[config.mk]
export PLATFORM = asap7
export DESIGN_NAME = fetch_stage
export DESIGN_NICKNAME = d
export VERILOG_FILES = /design/src/rtl/fetch_stage.sv
export SDC_FILE = /design/constraint.sdc
export NUM_CORES = 1
export LEC_CHECK = 0
export BUFFER_PORTS_ARGS = -buffer_cell BUFx2_ASAP7_75t_R
export CAP_MARGIN = 20
export CORE_MARGIN = 1
export CORE_UTILIZATION = 45
export CORNER = WC
export CTS_BUF_LIST = BUFx16f_ASAP7_75t_R
export CTS_CLUSTER_SIZE = 8
export DETAILED_ROUTE_END_ITERATION = 8
export PLACE_DENSITY = 0.65
export REMOVE_ABC_BUFFERS = 1
export SYNTH_ARGS = -nofsm -noshare
export SYNTH_HDL_FRONTEND = slang
export SYNTH_SLANG_ARGS = --single-unit
[constraint.sdc]
# times in ps, capacitances in fF
create_clock -name clk -period 800 [get_ports clk]
set_input_delay 160 -clock clk [delete_from_list [all_inputs] [get_ports clk]]
set_output_delay 160 -clock clk [all_outputs]
set_load 1 [all_outputs]
[src/rtl/fetch_stage.sv]
// Instruction fetch: issues in-order memory reads, buffers returned words
// in a small reservation ring and hands them to decode in program order.
module fetch_stage #(
  parameter logic [31:0] RESET_PC = 32'h0000_0000,
  parameter int          DEPTH    = 4
) (
  input  logic        clk,
  input  logic        rst,
  output logic        req_valid,
  input  logic        req_ready,
  output logic [31:0] req_addr,
  input  logic        resp_valid,
  input  logic [31:0] resp_data,
  output logic        out_valid,
  input  logic        out_stall,
  output logic [31:0] out_pc,
  output logic [31:0] out_instr,
  input  logic        flush,
  input  logic [31:0] flush_pc
);

  localparam int AW = (DEPTH > 1) ? $clog2(DEPTH) : 1;
  localparam int CW = AW + 1;

  typedef logic [AW-1:0] ptr_t;
  typedef logic [CW-1:0] cnt_t;
  typedef logic [CW:0]   wide_t;

  logic [31:0]      pc;
  logic [31:0]      pcs [DEPTH];
  logic [31:0]      ins [DEPTH];
  logic [DEPTH-1:0] filled;

  ptr_t head;
  ptr_t tail;
  ptr_t fptr;
  cnt_t alloc;
  cnt_t pend;
  cnt_t drop_cnt;

  logic  accept;
  logic  fill;
  logic  dropr;
  logic  pop;
  wide_t occ;
  wide_t dsum;
  cnt_t  dnext;

  assign occ = wide_t'(alloc) + wide_t'(drop_cnt);

  // Request gating sees only registered state plus flush/reset.
  assign req_valid = rst && !flush
                  && (occ < wide_t'(DEPTH));
  assign req_addr  = pc;

  assign out_valid = (alloc != '0) && filled[head];
  assign out_pc    = pcs[head];
  assign out_instr = ins[head];

  assign accept = req_valid && req_ready;
  assign dropr  = resp_valid && (drop_cnt != '0);
  assign fill   = resp_valid && (drop_cnt == '0)
               && (pend != '0);
  assign pop    = out_valid && !out_stall;

  // Outstanding reads still owed to us become responses to throw away.
  assign dsum = wide_t'(drop_cnt) + wide_t'(pend);

  always_comb begin
    dnext = cnt_t'(dsum);
    if (resp_valid && (dsum != '0))
      dnext = cnt_t'(dsum - wide_t'(1));
  end

  always_ff @(posedge clk or negedge rst) begin
    if (!rst) begin
      pc       <= RESET_PC & ~32'h3;
      head     <= '0;
      tail     <= '0;
      fptr     <= '0;
      alloc    <= '0;
      pend     <= '0;
      drop_cnt <= '0;
      filled   <= '0;
      for (int i = 0; i < DEPTH; i++) begin
        pcs[i] <= '0;
        ins[i] <= '0;
      end
    end else if (flush) begin
      pc       <= flush_pc & ~32'h3;
      head     <= '0;
      tail     <= '0;
      fptr     <= '0;
      alloc    <= '0;
      pend     <= '0;
      drop_cnt <= dnext;
      filled   <= '0;
    end else begin
      if (accept) begin
        pcs[tail]    <= pc;
        filled[tail] <= 1'b0;
        tail         <= tail + ptr_t'(1);
        pc           <= pc + 32'd4;
      end
      if (dropr)
        drop_cnt <= drop_cnt - cnt_t'(1);
      if (fill) begin
        ins[fptr]    <= resp_data;
        filled[fptr] <= 1'b1;
        fptr         <= fptr + ptr_t'(1);
      end
      if (pop) begin
        filled[head] <= 1'b0;
        head         <= head + ptr_t'(1);
      end
      alloc <= alloc + cnt_t'(accept)
                     - cnt_t'(pop);
      pend  <= pend + cnt_t'(accept)
                    - cnt_t'(fill);
    end
  end

  a_resp_orphan: assert property (
    @(posedge clk) disable iff (!rst)
    !(resp_valid && (drop_cnt == '0)
      && (pend == '0))
  );

endmodule
# Word level (Yosys, flattened, before mapping)
# Cells that the tools add are included.
[classes]
add_sub_neg = 12
reduce_logical = 27
magnitude_cmp = 12
mux = 39
n_bitwise = 9
[op_table]
columns = ["cell", "n"]
rows = [
  ["128-bit bitwise mux", 2],
  ["32-bit two-way mux", 8],
  ["32-bit binary-select mux with 2-bit select", 2],
  ["32-bit demux with 2-bit select", 2],
  ["32-bit by 3-bit adder with 32-bit output, second input constant", 1],
  ["4-bit two-way mux", 6],
  ["3-bit two-way mux", 5],
  ["1-bit logical AND", 14],
  ["2-bit two-way mux", 6],
  ["3-bit >= comparator, second input constant", 3],
  ["2-bit by 3-bit < comparator with 1-bit output, second input constant", 3],
  ["2-bit inverter with 3-bit output", 3],
  ["3-bit nonzero test", 3],
  ["3-bit by 3-bit adder with 4-bit output", 2],
  ["4-bit bitwise AND", 2],
  ["4-bit inverter", 2],
  ["2-bit nonzero test", 4],
  ["2-bit by 1-bit adder with 2-bit output, second input constant", 3],
  ["3-bit by 1-bit adder with 3-bit output", 2],
  ["1-bit demux with 2-bit select", 3],
  ["2-bit by 1-bit >= comparator with 1-bit output, second input constant", 3],
  ["3-bit by 1-bit < comparator with 1-bit output, second input constant", 2],
  ["3-bit by 1-bit subtractor with 3-bit output", 2],
  ["3-bit by 1-bit subtractor with 3-bit output, second input constant", 2],
  ["other kinds (9)", 14],
]
[word_totals]
output_inout_bits = 98
in_bits = 70
ff_bits = 307
word_cells = 115

# Logic depth before layout (Yosys ltp)
# Gate-level depths: netlist of run 1.
[depth]
ltp_word = 14
mapped_depth = 12
ltp_nobuf = 10

# Least setup slack after synthesis of run 1
# OpenSTA, ideal clock, no wires.
[synth_timing]
path_type = "input to register"
from = "in flush"
to = "reg pend[2]"
arrival_ps = 631.6
path_slack_ps = 134.4
cell_stages = 11
setup_ps = 33.9
required_time_ps = 766.1
path_cell_list = "BUFx2 OR5x1 INVx1 BUFx3 AND3x1 NOR2x1 OR2x2 FAx1 XOR2x2 XNOR2x2 AND2x2"
[synth_via]
elab_chain_len = 7
[synth_lines]
columns = ["item", "line", "rtl"]
rows = [
  ["start: declaration", "18", "input logic flush,"],
  ["1-bit zero test", "52", "assign req_valid = rst && !flush"],
  ["1-bit logical AND", "52", ""],
  ["1-bit logical AND", "53", "&& (occ < wide_t'(DEPTH));"],
  ["1-bit logical AND", "60", "assign accept = req_valid && req_ready;"],
  ["3-bit by 1-bit adder with 3-bit output", "118", "pend <= pend + cnt_t'(accept)"],
  ["3-bit by 1-bit subtractor with 3-bit output", "119", "- cnt_t'(fill);"],
  ["3-bit two-way mux *", "89", "end else if (flush) begin"],
  ["end signal: assignment", "118", ""],
  ["end: declaration", "38", "cnt_t pend;"],
]
# Every way passes the cells marked *; elsewhere a longest branch is shown, timed or not.
# A chain may end at the register's enable or synchronous reset.

# Worst setup path in the final report of run 1
[layout_timing]
from = "reg head[0]"
to = "out out_instr[30]"
[layout_via]
elab_chain_len = 4
[layout_lines]
columns = ["item", "line", "rtl"]
rows = [
  ["start: declaration", "34", "ptr_t head;"],
  ["start signal: assignment", "114", "head <= head + ptr_t'(1);"],
  ["2-bit inverter with 3-bit output (not written as such)", "58", "assign out_instr = ins[head];"],
  ["32-bit binary-select mux with 2-bit select", "58", ""],
  ["32-bit two-way mux (not written as such) (2 in series)", "58", ""],
  ["end: declaration", "17", "output logic [31:0] out_instr,"],
]
# No other way between the ends. The select of a mux whose other input is x is not followed.

==> results of run 1 <==
-- metrics by stage --
| step | worst slack (ps) | power, W | TNS [ps] | hold slack [ps] |
|---|---|---|---|---|
| 3_5_place_dp | 78.89 | 0.0006814 | 0 | 101.3 |
| 4_1_cts | 48.71 | 0.001130 | 0 | 51.21 |
| 5_1_grt | 31.89 | 0.001162 | 0 | 48.56 |
| 2_1_floorplan | -1142 | 0.0006002 | -80952 | 98.85 |
| 3_3_place_gp | 79.65 | 0.0006786 | 0 | 101.8 |
| 6_report | 59.92 | 0.001124 | 0 | 54.79 |
-- power breakdown --
part	internal (W)	switching, W
combinational	0.000156	0.000124
clock	0.000295	0.000152
sequential	0.000359	0.0000347
-- registers in the layout (all words and copies together), names as in the netlist --
name	flops
tail	2
fptr	2
filled	4
alloc	3
pcs	120
ins	128
head	2
pend	3
drop_cnt	3
req_addr	30
-- layout make-up --
class	instances	area (um2)	share of cell area (%)
Sequential cell	297	112.6	41.81
Timing Repair Buffer	201	15.53	5.766
Inverter	182	8.004	2.973
Clock inverter	4	0.6707	0.2491
Clock buffer	44	14.11	5.241
Tap cell	166	4.841	1.798
Multi-Input combinational cell	1053	100.4	37.27
Tie cell	301	13.17	4.889
-- logic make-up (layout without fill, tap and decap cells) --
logic type / Yosys count / count (layout)
AOI/OAI and AO/OA: 590 / 590
xor gates and xnor gates: 12 / 12
adders and majority gates: 4 / 4
DFF: 297 / 297
and+or+nand+nor: 447 / 447
other: 2 / 301
buffers and inverters: 316 / 431
-- critical path: cells and delay by family (launching register included) --
| family | cells | cell delay [ps] |
|---|---|---|
| AO/OA/AOI/OAI | 2 | 93 |
| AND/OR/NAND/NOR | 1 | 23 |
| flip-flops | 1 | 188 |
| buffers and inverters | 2 | 150 |
-- placed cells by master, fill, tap and decap left out, types with 2 or more instances in the layout --
| cell | netlist | final |
|---|---|---|
| AND2x2 | 15 | 15 |
| AND3x1 | 15 | 15 |
| AND4x1 | 19 | 19 |
| AND5x1 | 3 | 3 |
| AO21x1 | 320 | 320 |
| AO221x1 | 11 | 11 |
| AO22x1 | 3 | 3 |
| AO32x1 | 12 | 12 |
| AOI211x1 | 2 | 2 |
| AOI21x1 | 3 | 3 |
| BUFx16f | 0 | 44 |
| BUFx2 | 122 | 177 |
| BUFx3 | 11 | 11 |
| BUFx5 | 0 | 9 |
| BUFx6f | 1 | 3 |
| DFFASRHQNx1 | 297 | 297 |
| FAx1 | 3 | 3 |
| INVx1 | 182 | 181 |
| NAND2x1 | 166 | 166 |
| NAND3x1 | 2 | 2 |
| NOR2x1 | 179 | 179 |
| NOR3x1 | 2 | 2 |
| OA211x2 | 71 | 71 |
| OA21x2 | 161 | 161 |
| OAI21x1 | 6 | 6 |
| OR2x2 | 11 | 11 |
| OR3x1 | 21 | 21 |
| OR4x1 | 10 | 10 |
| OR5x1 | 4 | 4 |
| TIEHIx1 | 1 | 297 |
| TIELOx1 | 1 | 4 |
| XNOR2x2 | 11 | 11 |
-- metal layers --
layer	wire length [um]	up-vias	GRT usage, %
M1	-	6037	-
M2	1938	9285	24.73
M3	2515	1035	20.44
M4	557	165	2.264
M5	147	0	2.157
M6	0	0	0
M7	0	-	0
-- synth_stat cells (3+ instances only) --
master         n  share of area (%)
INVx1        182                3.4
AO221x1       11               0.69
AND5x1         3               0.15
AND2x2        15               0.57
AO32x1        12               0.61
BUFx3         11               0.42
OR5x1          4               0.20
OR3x1         21               0.80
AO22x1         3               0.17
AOI21x1        3               0.15
XNOR2x2       11               0.76
AND4x1        19               0.84
NOR2x1       179                6.8
FAx1           3               0.27
OAI21x1        6               0.30
BUFx2        122                3.9
OR2x2         11               0.42
AND3x1        15               0.57
OR4x1         10               0.44
DFFASRHQNx1  297                 49
OA211x2       71                3.6
NAND2x1      166                6.3
OA21x2       161                7.1
AO21x1       320                 12
-- final timing paths --
path | from | endpoint
min in group clk | flush_pc[10] | req_addr[10]
worst max register to register | drop_cnt[0] | alloc[2]
max in group asynchronous | rst | pcs[79]
worst min register to register | req_addr[12] | pcs[12]
worst min-delay path | rst | ins[65]
worst max-delay path | head[0] | out_instr[30]
==> results_dict.tcl, run 1 <==
set metrics [dict create \
    ys_warn_count 1 \
    post_cts_resized 0 \
    leakage_nw 2966 \
    synth.distinct_cells 33 \
    vias_per_cell 7.350 \
    finalWirelength_mm 5.158 \
    fin_crit_ps 740.1 \
    routedWlPerCell_um 2.294 \
    drt_iter0_markers 251 \
    grt_pass1_vias 14960 \
    postCtsHoldBufs 0 \
    crit_type "register to output port" \
    slowest_delay_ps 188 \
    synth_comb_area_leader "compound AO/OA/AOI/OAI gates" \
    htree_levels 2 \
    die_w_um 24.66 \
    insertedDiodeCount 0 \
    dpl_cell_area_um2 254.5 \
    grt_max_degree 75 \
    row_count 83 \
    cp_slowest_cell "DFFASRHQNx1" \
    cts_buffer_depth 3 \
    final_util_pct 53.11 \
    clkLatencyLatePin_ps 106 \
    synth_seq_cells 297 \
    syn_inst 1668 \
    fin_cells 2248 \
    powerDensity_nw_per_um2 4173 \
    nFillCells 2607 \
    avgSynthCellArea_um2 0.1385 \
    drive_gt1_share_pct 25.07 \
    cp.arrival_ps 580 \
    synth-simple-area-share_pct 17.33 \
    final_antenna_net_count 0 \
    cp_data_required_time_ps 640 \
    synthArstFlopShare_pct 100.0 \
    finalHoldViolCount 0 \
    die_h_um 24.66 \
    vias 16520 \
    nets 2152 \
    grt_use_total_pct 10.11 \
    drc 0 \
    syn_area_um2 231.0 \
    crit_fanout 36 \
    hpwl_mm 3.229 \
    r2r_setup_slack_ps 122 \
    fp.dieArea_um2 608.0 \
    coreArea_um2 507.0 \
    numClockSinks 297 \
    io_pins 168 \
    ir_drop_mv 2.168 \
    io_buffers 161 \
    setup_viol 0 \
    dp.cells 2200 \
    cp-start-kind "register" \
    final_area_um2 269.3 \
    ys_seq_area_share_pct 48.74 \
    start_util_pct 45.56 \
    max-slew-margin-rel_pct 21.86 \
    finClkSkew_ps 10.49 \
    syn_to_final_growth_pct 16.57 \
    worstHoldPathType "primary input to async pin" \
    synth_compound_area_share_pct 24.97 \
    fmax_ghz 1.351 \
    crit_chain "BUFx5 -> NAND2x1 -> OA211x2 -> AO21x1 -> BUFx2" \
    rsz0062_at_grt "no" \
    drv_cap 0 \
    outcome "finished, final reports clean" \
    gr-total-overflow 0 \
    grt_pass1_wl_mm 8.007 \
    cts_made_buffers 43 \
    reg2regPathDepth 9 \
    drv_slew 0 \
    clk_pin_slew_ps 13 \
    ys.flop_type "DFFASRHQNx1" \
    synthXorXnorAreaFrac_pct 0.8331 \
    cts_setup_buffers 0 \
    min_period_over_period_pct 92.51 \
    cts_tree "done" \
    dr.pass1.iters 4 \
    worstMarginPinSlew_ps 250.0 \
    place_congestion 0.5355 \
    cts_root_buffer "BUFx16f" \
    synthAdderAreaFrac_pct 0.3219 \
    cp-end-kind "output port" \
]
Note: power is estimated with default switching activity, not from simulation.
==> run 2: changes to the inputs <==
--- a/config.mk
+++ b/config.mk
@@ -7,14 +7,15 @@
 export LEC_CHECK = 0
 export BUFFER_PORTS_ARGS = -buffer_cell BUFx2_ASAP7_75t_R
 export CAP_MARGIN = 20
+export CORE_ASPECT_RATIO = 2
 export CORE_MARGIN = 1
 export CORE_UTILIZATION = 45
 export CORNER = WC
 export CTS_BUF_LIST = BUFx16f_ASAP7_75t_R
 export CTS_CLUSTER_SIZE = 8
 export DETAILED_ROUTE_END_ITERATION = 8
+export GPL_ROUTABILITY_DRIVEN = 0
 export PLACE_DENSITY = 0.65
-export REMOVE_ABC_BUFFERS = 1
 export SYNTH_ARGS = -nofsm -noshare
 export SYNTH_HDL_FRONTEND = slang
 export SYNTH_SLANG_ARGS = --single-unit
==> results_dict.tcl, run 2 (synthesis results as in run 1) <==
set metrics [dict create \
    grt_pass1_wl_mm 8.167 \
    setup_viol 0 \
    r2r_start "drop_cnt[0]" \
    cts_setup_buffers 0 \
    grt_use_total_pct 10.23 \
    totalPowerFinal_w 0.001118 \
    p_comb_share_pct 25.2 \
    powerDensity_nw_per_um2 4132 \
    crit_buf_inv 3 \
    postCtsHoldBufs 0 \
    seq_power_share_pct 35.3 \
    crit_type "register to output port" \
    clockPowerShare_pct 39.4 \
    nFillCells 2681 \
    netSwitchingPower_w 0.0003115 \
    io_buffers 161 \
    drive_gt1_share_pct 24.86 \
    fmax_ghz 1.372 \
    cts_tree "done" \
    clk_pin_slew_ps 14 \
    fin_crit_ps 728.7 \
    cts_root_buffer "BUFx16f" \
    routedWlPerCell_um 2.254 \
    rsz0062_at_grt "no" \
    leakage_nw 2958 \
    final_util_pct 53.16 \
    reg2regPathDepth 7 \
    gr-total-overflow 0 \
    cp-end-kind "output port" \
    outcome "finished, final reports clean" \
    vias_per_cell 7.075 \
    htree_levels 2 \
    dr.pass1.iters 4 \
    cts_made_buffers 43 \
    max-slew-margin-rel_pct 17.92 \
    row_count 118 \
    grt_pass1_vias 15350 \
    worstHoldPathType "primary input to async pin" \
    ir_drop_mv 2.378 \
    drt_iter0_markers 420 \
    numClockSinks 297 \
    cp-start-kind "register" \
    fp.dieArea_um2 613.5 \
    r2r_setup_slack_ps 124 \
    coreArea_um2 509.3 \
    vias 16360 \
    worstMarginPinSlew_ps 262.7 \
    crit_chain "AOI211x1 -> OR5x1 -> INVx2 -> BUFx6f -> BUFx2" \
    clkLatencyLatePin_ps 107 \
    die_w_um 18.02 \
    reg2reg_to "pcs[23]" \
    nets 2146 \
    dpl_cell_area_um2 256.3 \
    die_h_um 34.04 \
    drc 0 \
    p_int_w 0.0008040 \
    min_period_over_period_pct 91.09 \
    cp.arrival_ps 569 \
    drv_slew 0 \
    syn_to_final_growth_pct 17.18 \
    drv_cap 0 \
    start_util_pct 45.36 \
    path_delay_family "buffers and inverters" \
    io_pins 168 \
    final_area_um2 270.7 \
    mostFrequentLayoutCell "AO21x1" \
    finClkSkew_ps 11.55 \
    fin_setup_tns_ps 0 \
    post_cts_resized 0 \
    largest_register_ffs 128 \
    cp_slowest_cell "DFFASRHQNx1" \
    hpwl_mm 3.345 \
    crit_fanout 34 \
    cp_data_required_time_ps 640 \
    slowest_delay_ps 140 \
    cts_buffer_depth 3 \
    finalWirelength_mm 5.212 \
    final_antenna_net_count 0 \
    grt_max_degree 82 \
    regMostFlops "ins" \
    swShare_pct 27.85 \
    finalHoldViolCount 0 \
    final_cell_mix "AO21x1, DFFASRHQNx1, TIEHIx1, INVx1, NOR2x1" \
    insertedDiodeCount 0 \
]
-- run 2: power groups by stage --
stage | Clock [W] | Sequential [W] | Combinational, W
2_1_floorplan | 0 | 0.000392 | 0.000214
3_5_place_dp | 0 | 0.000399 | 0.000283
6_report | 0.000441 | 0.000395 | 0.000282
3_3_place_gp | 0 | 0.000399 | 0.000280
4_1_cts | 0.000446 | 0.000395 | 0.000284
5_1_grt | 0.000458 | 0.000398 | 0.000299
-- run 2: area by class of cell --
type | count | area [um2] | share of cell area [%]
Multi-Input combinational cell | 1053 | 100.4 | 37.08
Clock inverter | 5 | 0.5832 | 0.2154
Sequential cell | 297 | 112.6 | 41.59
Inverter | 182 | 8.004 | 2.957
Timing Repair Buffer | 195 | 15.31 | 5.656
Tap cell | 236 | 6.882 | 2.542
Tie cell | 301 | 13.17 | 4.864
Clock buffer | 43 | 13.79 | 5.095
-- run 2: worst max path at each step --
stage	startpoint	to	slack, ps	cells past startpoint
final	drop_cnt[0]	req_valid	71	5
after detailed placement	rst	pcs[20]	81	8
after global routing	drop_cnt[0]	req_valid	51	5
after floorplan	flush	pend[2]	134	11
after CTS	drop_cnt[0]	req_valid	75	5
after global placement	rst	pcs[19]	81	8
-- run 2: routing by layer --
metal	vias to the layer above	global-route usage (%)	routed length [um]
M7	-	0	0
M6	0	0	0
M5	0	2.408	159
M4	124	2.435	509
M3	934	22.79	2782
M2	9275	22.09	1761
M1	6025	-	-
-- run 2: through the flow --
| stage | setup WS [ps] | hold slack, ps | cells |
|---|---|---|---|
| after global routing | 51.21 | 56.31 | 2312 |
| after CTS | 75.41 | 56.26 | 2312 |
| final | 71.31 | 63.08 | 2312 |
| after detailed placement | 80.51 | 105.0 | 2264 |
| after floorplan | 134.4 | 98.85 | 1967 |
| after global placement | 81.31 | 101.9 | 2264 |
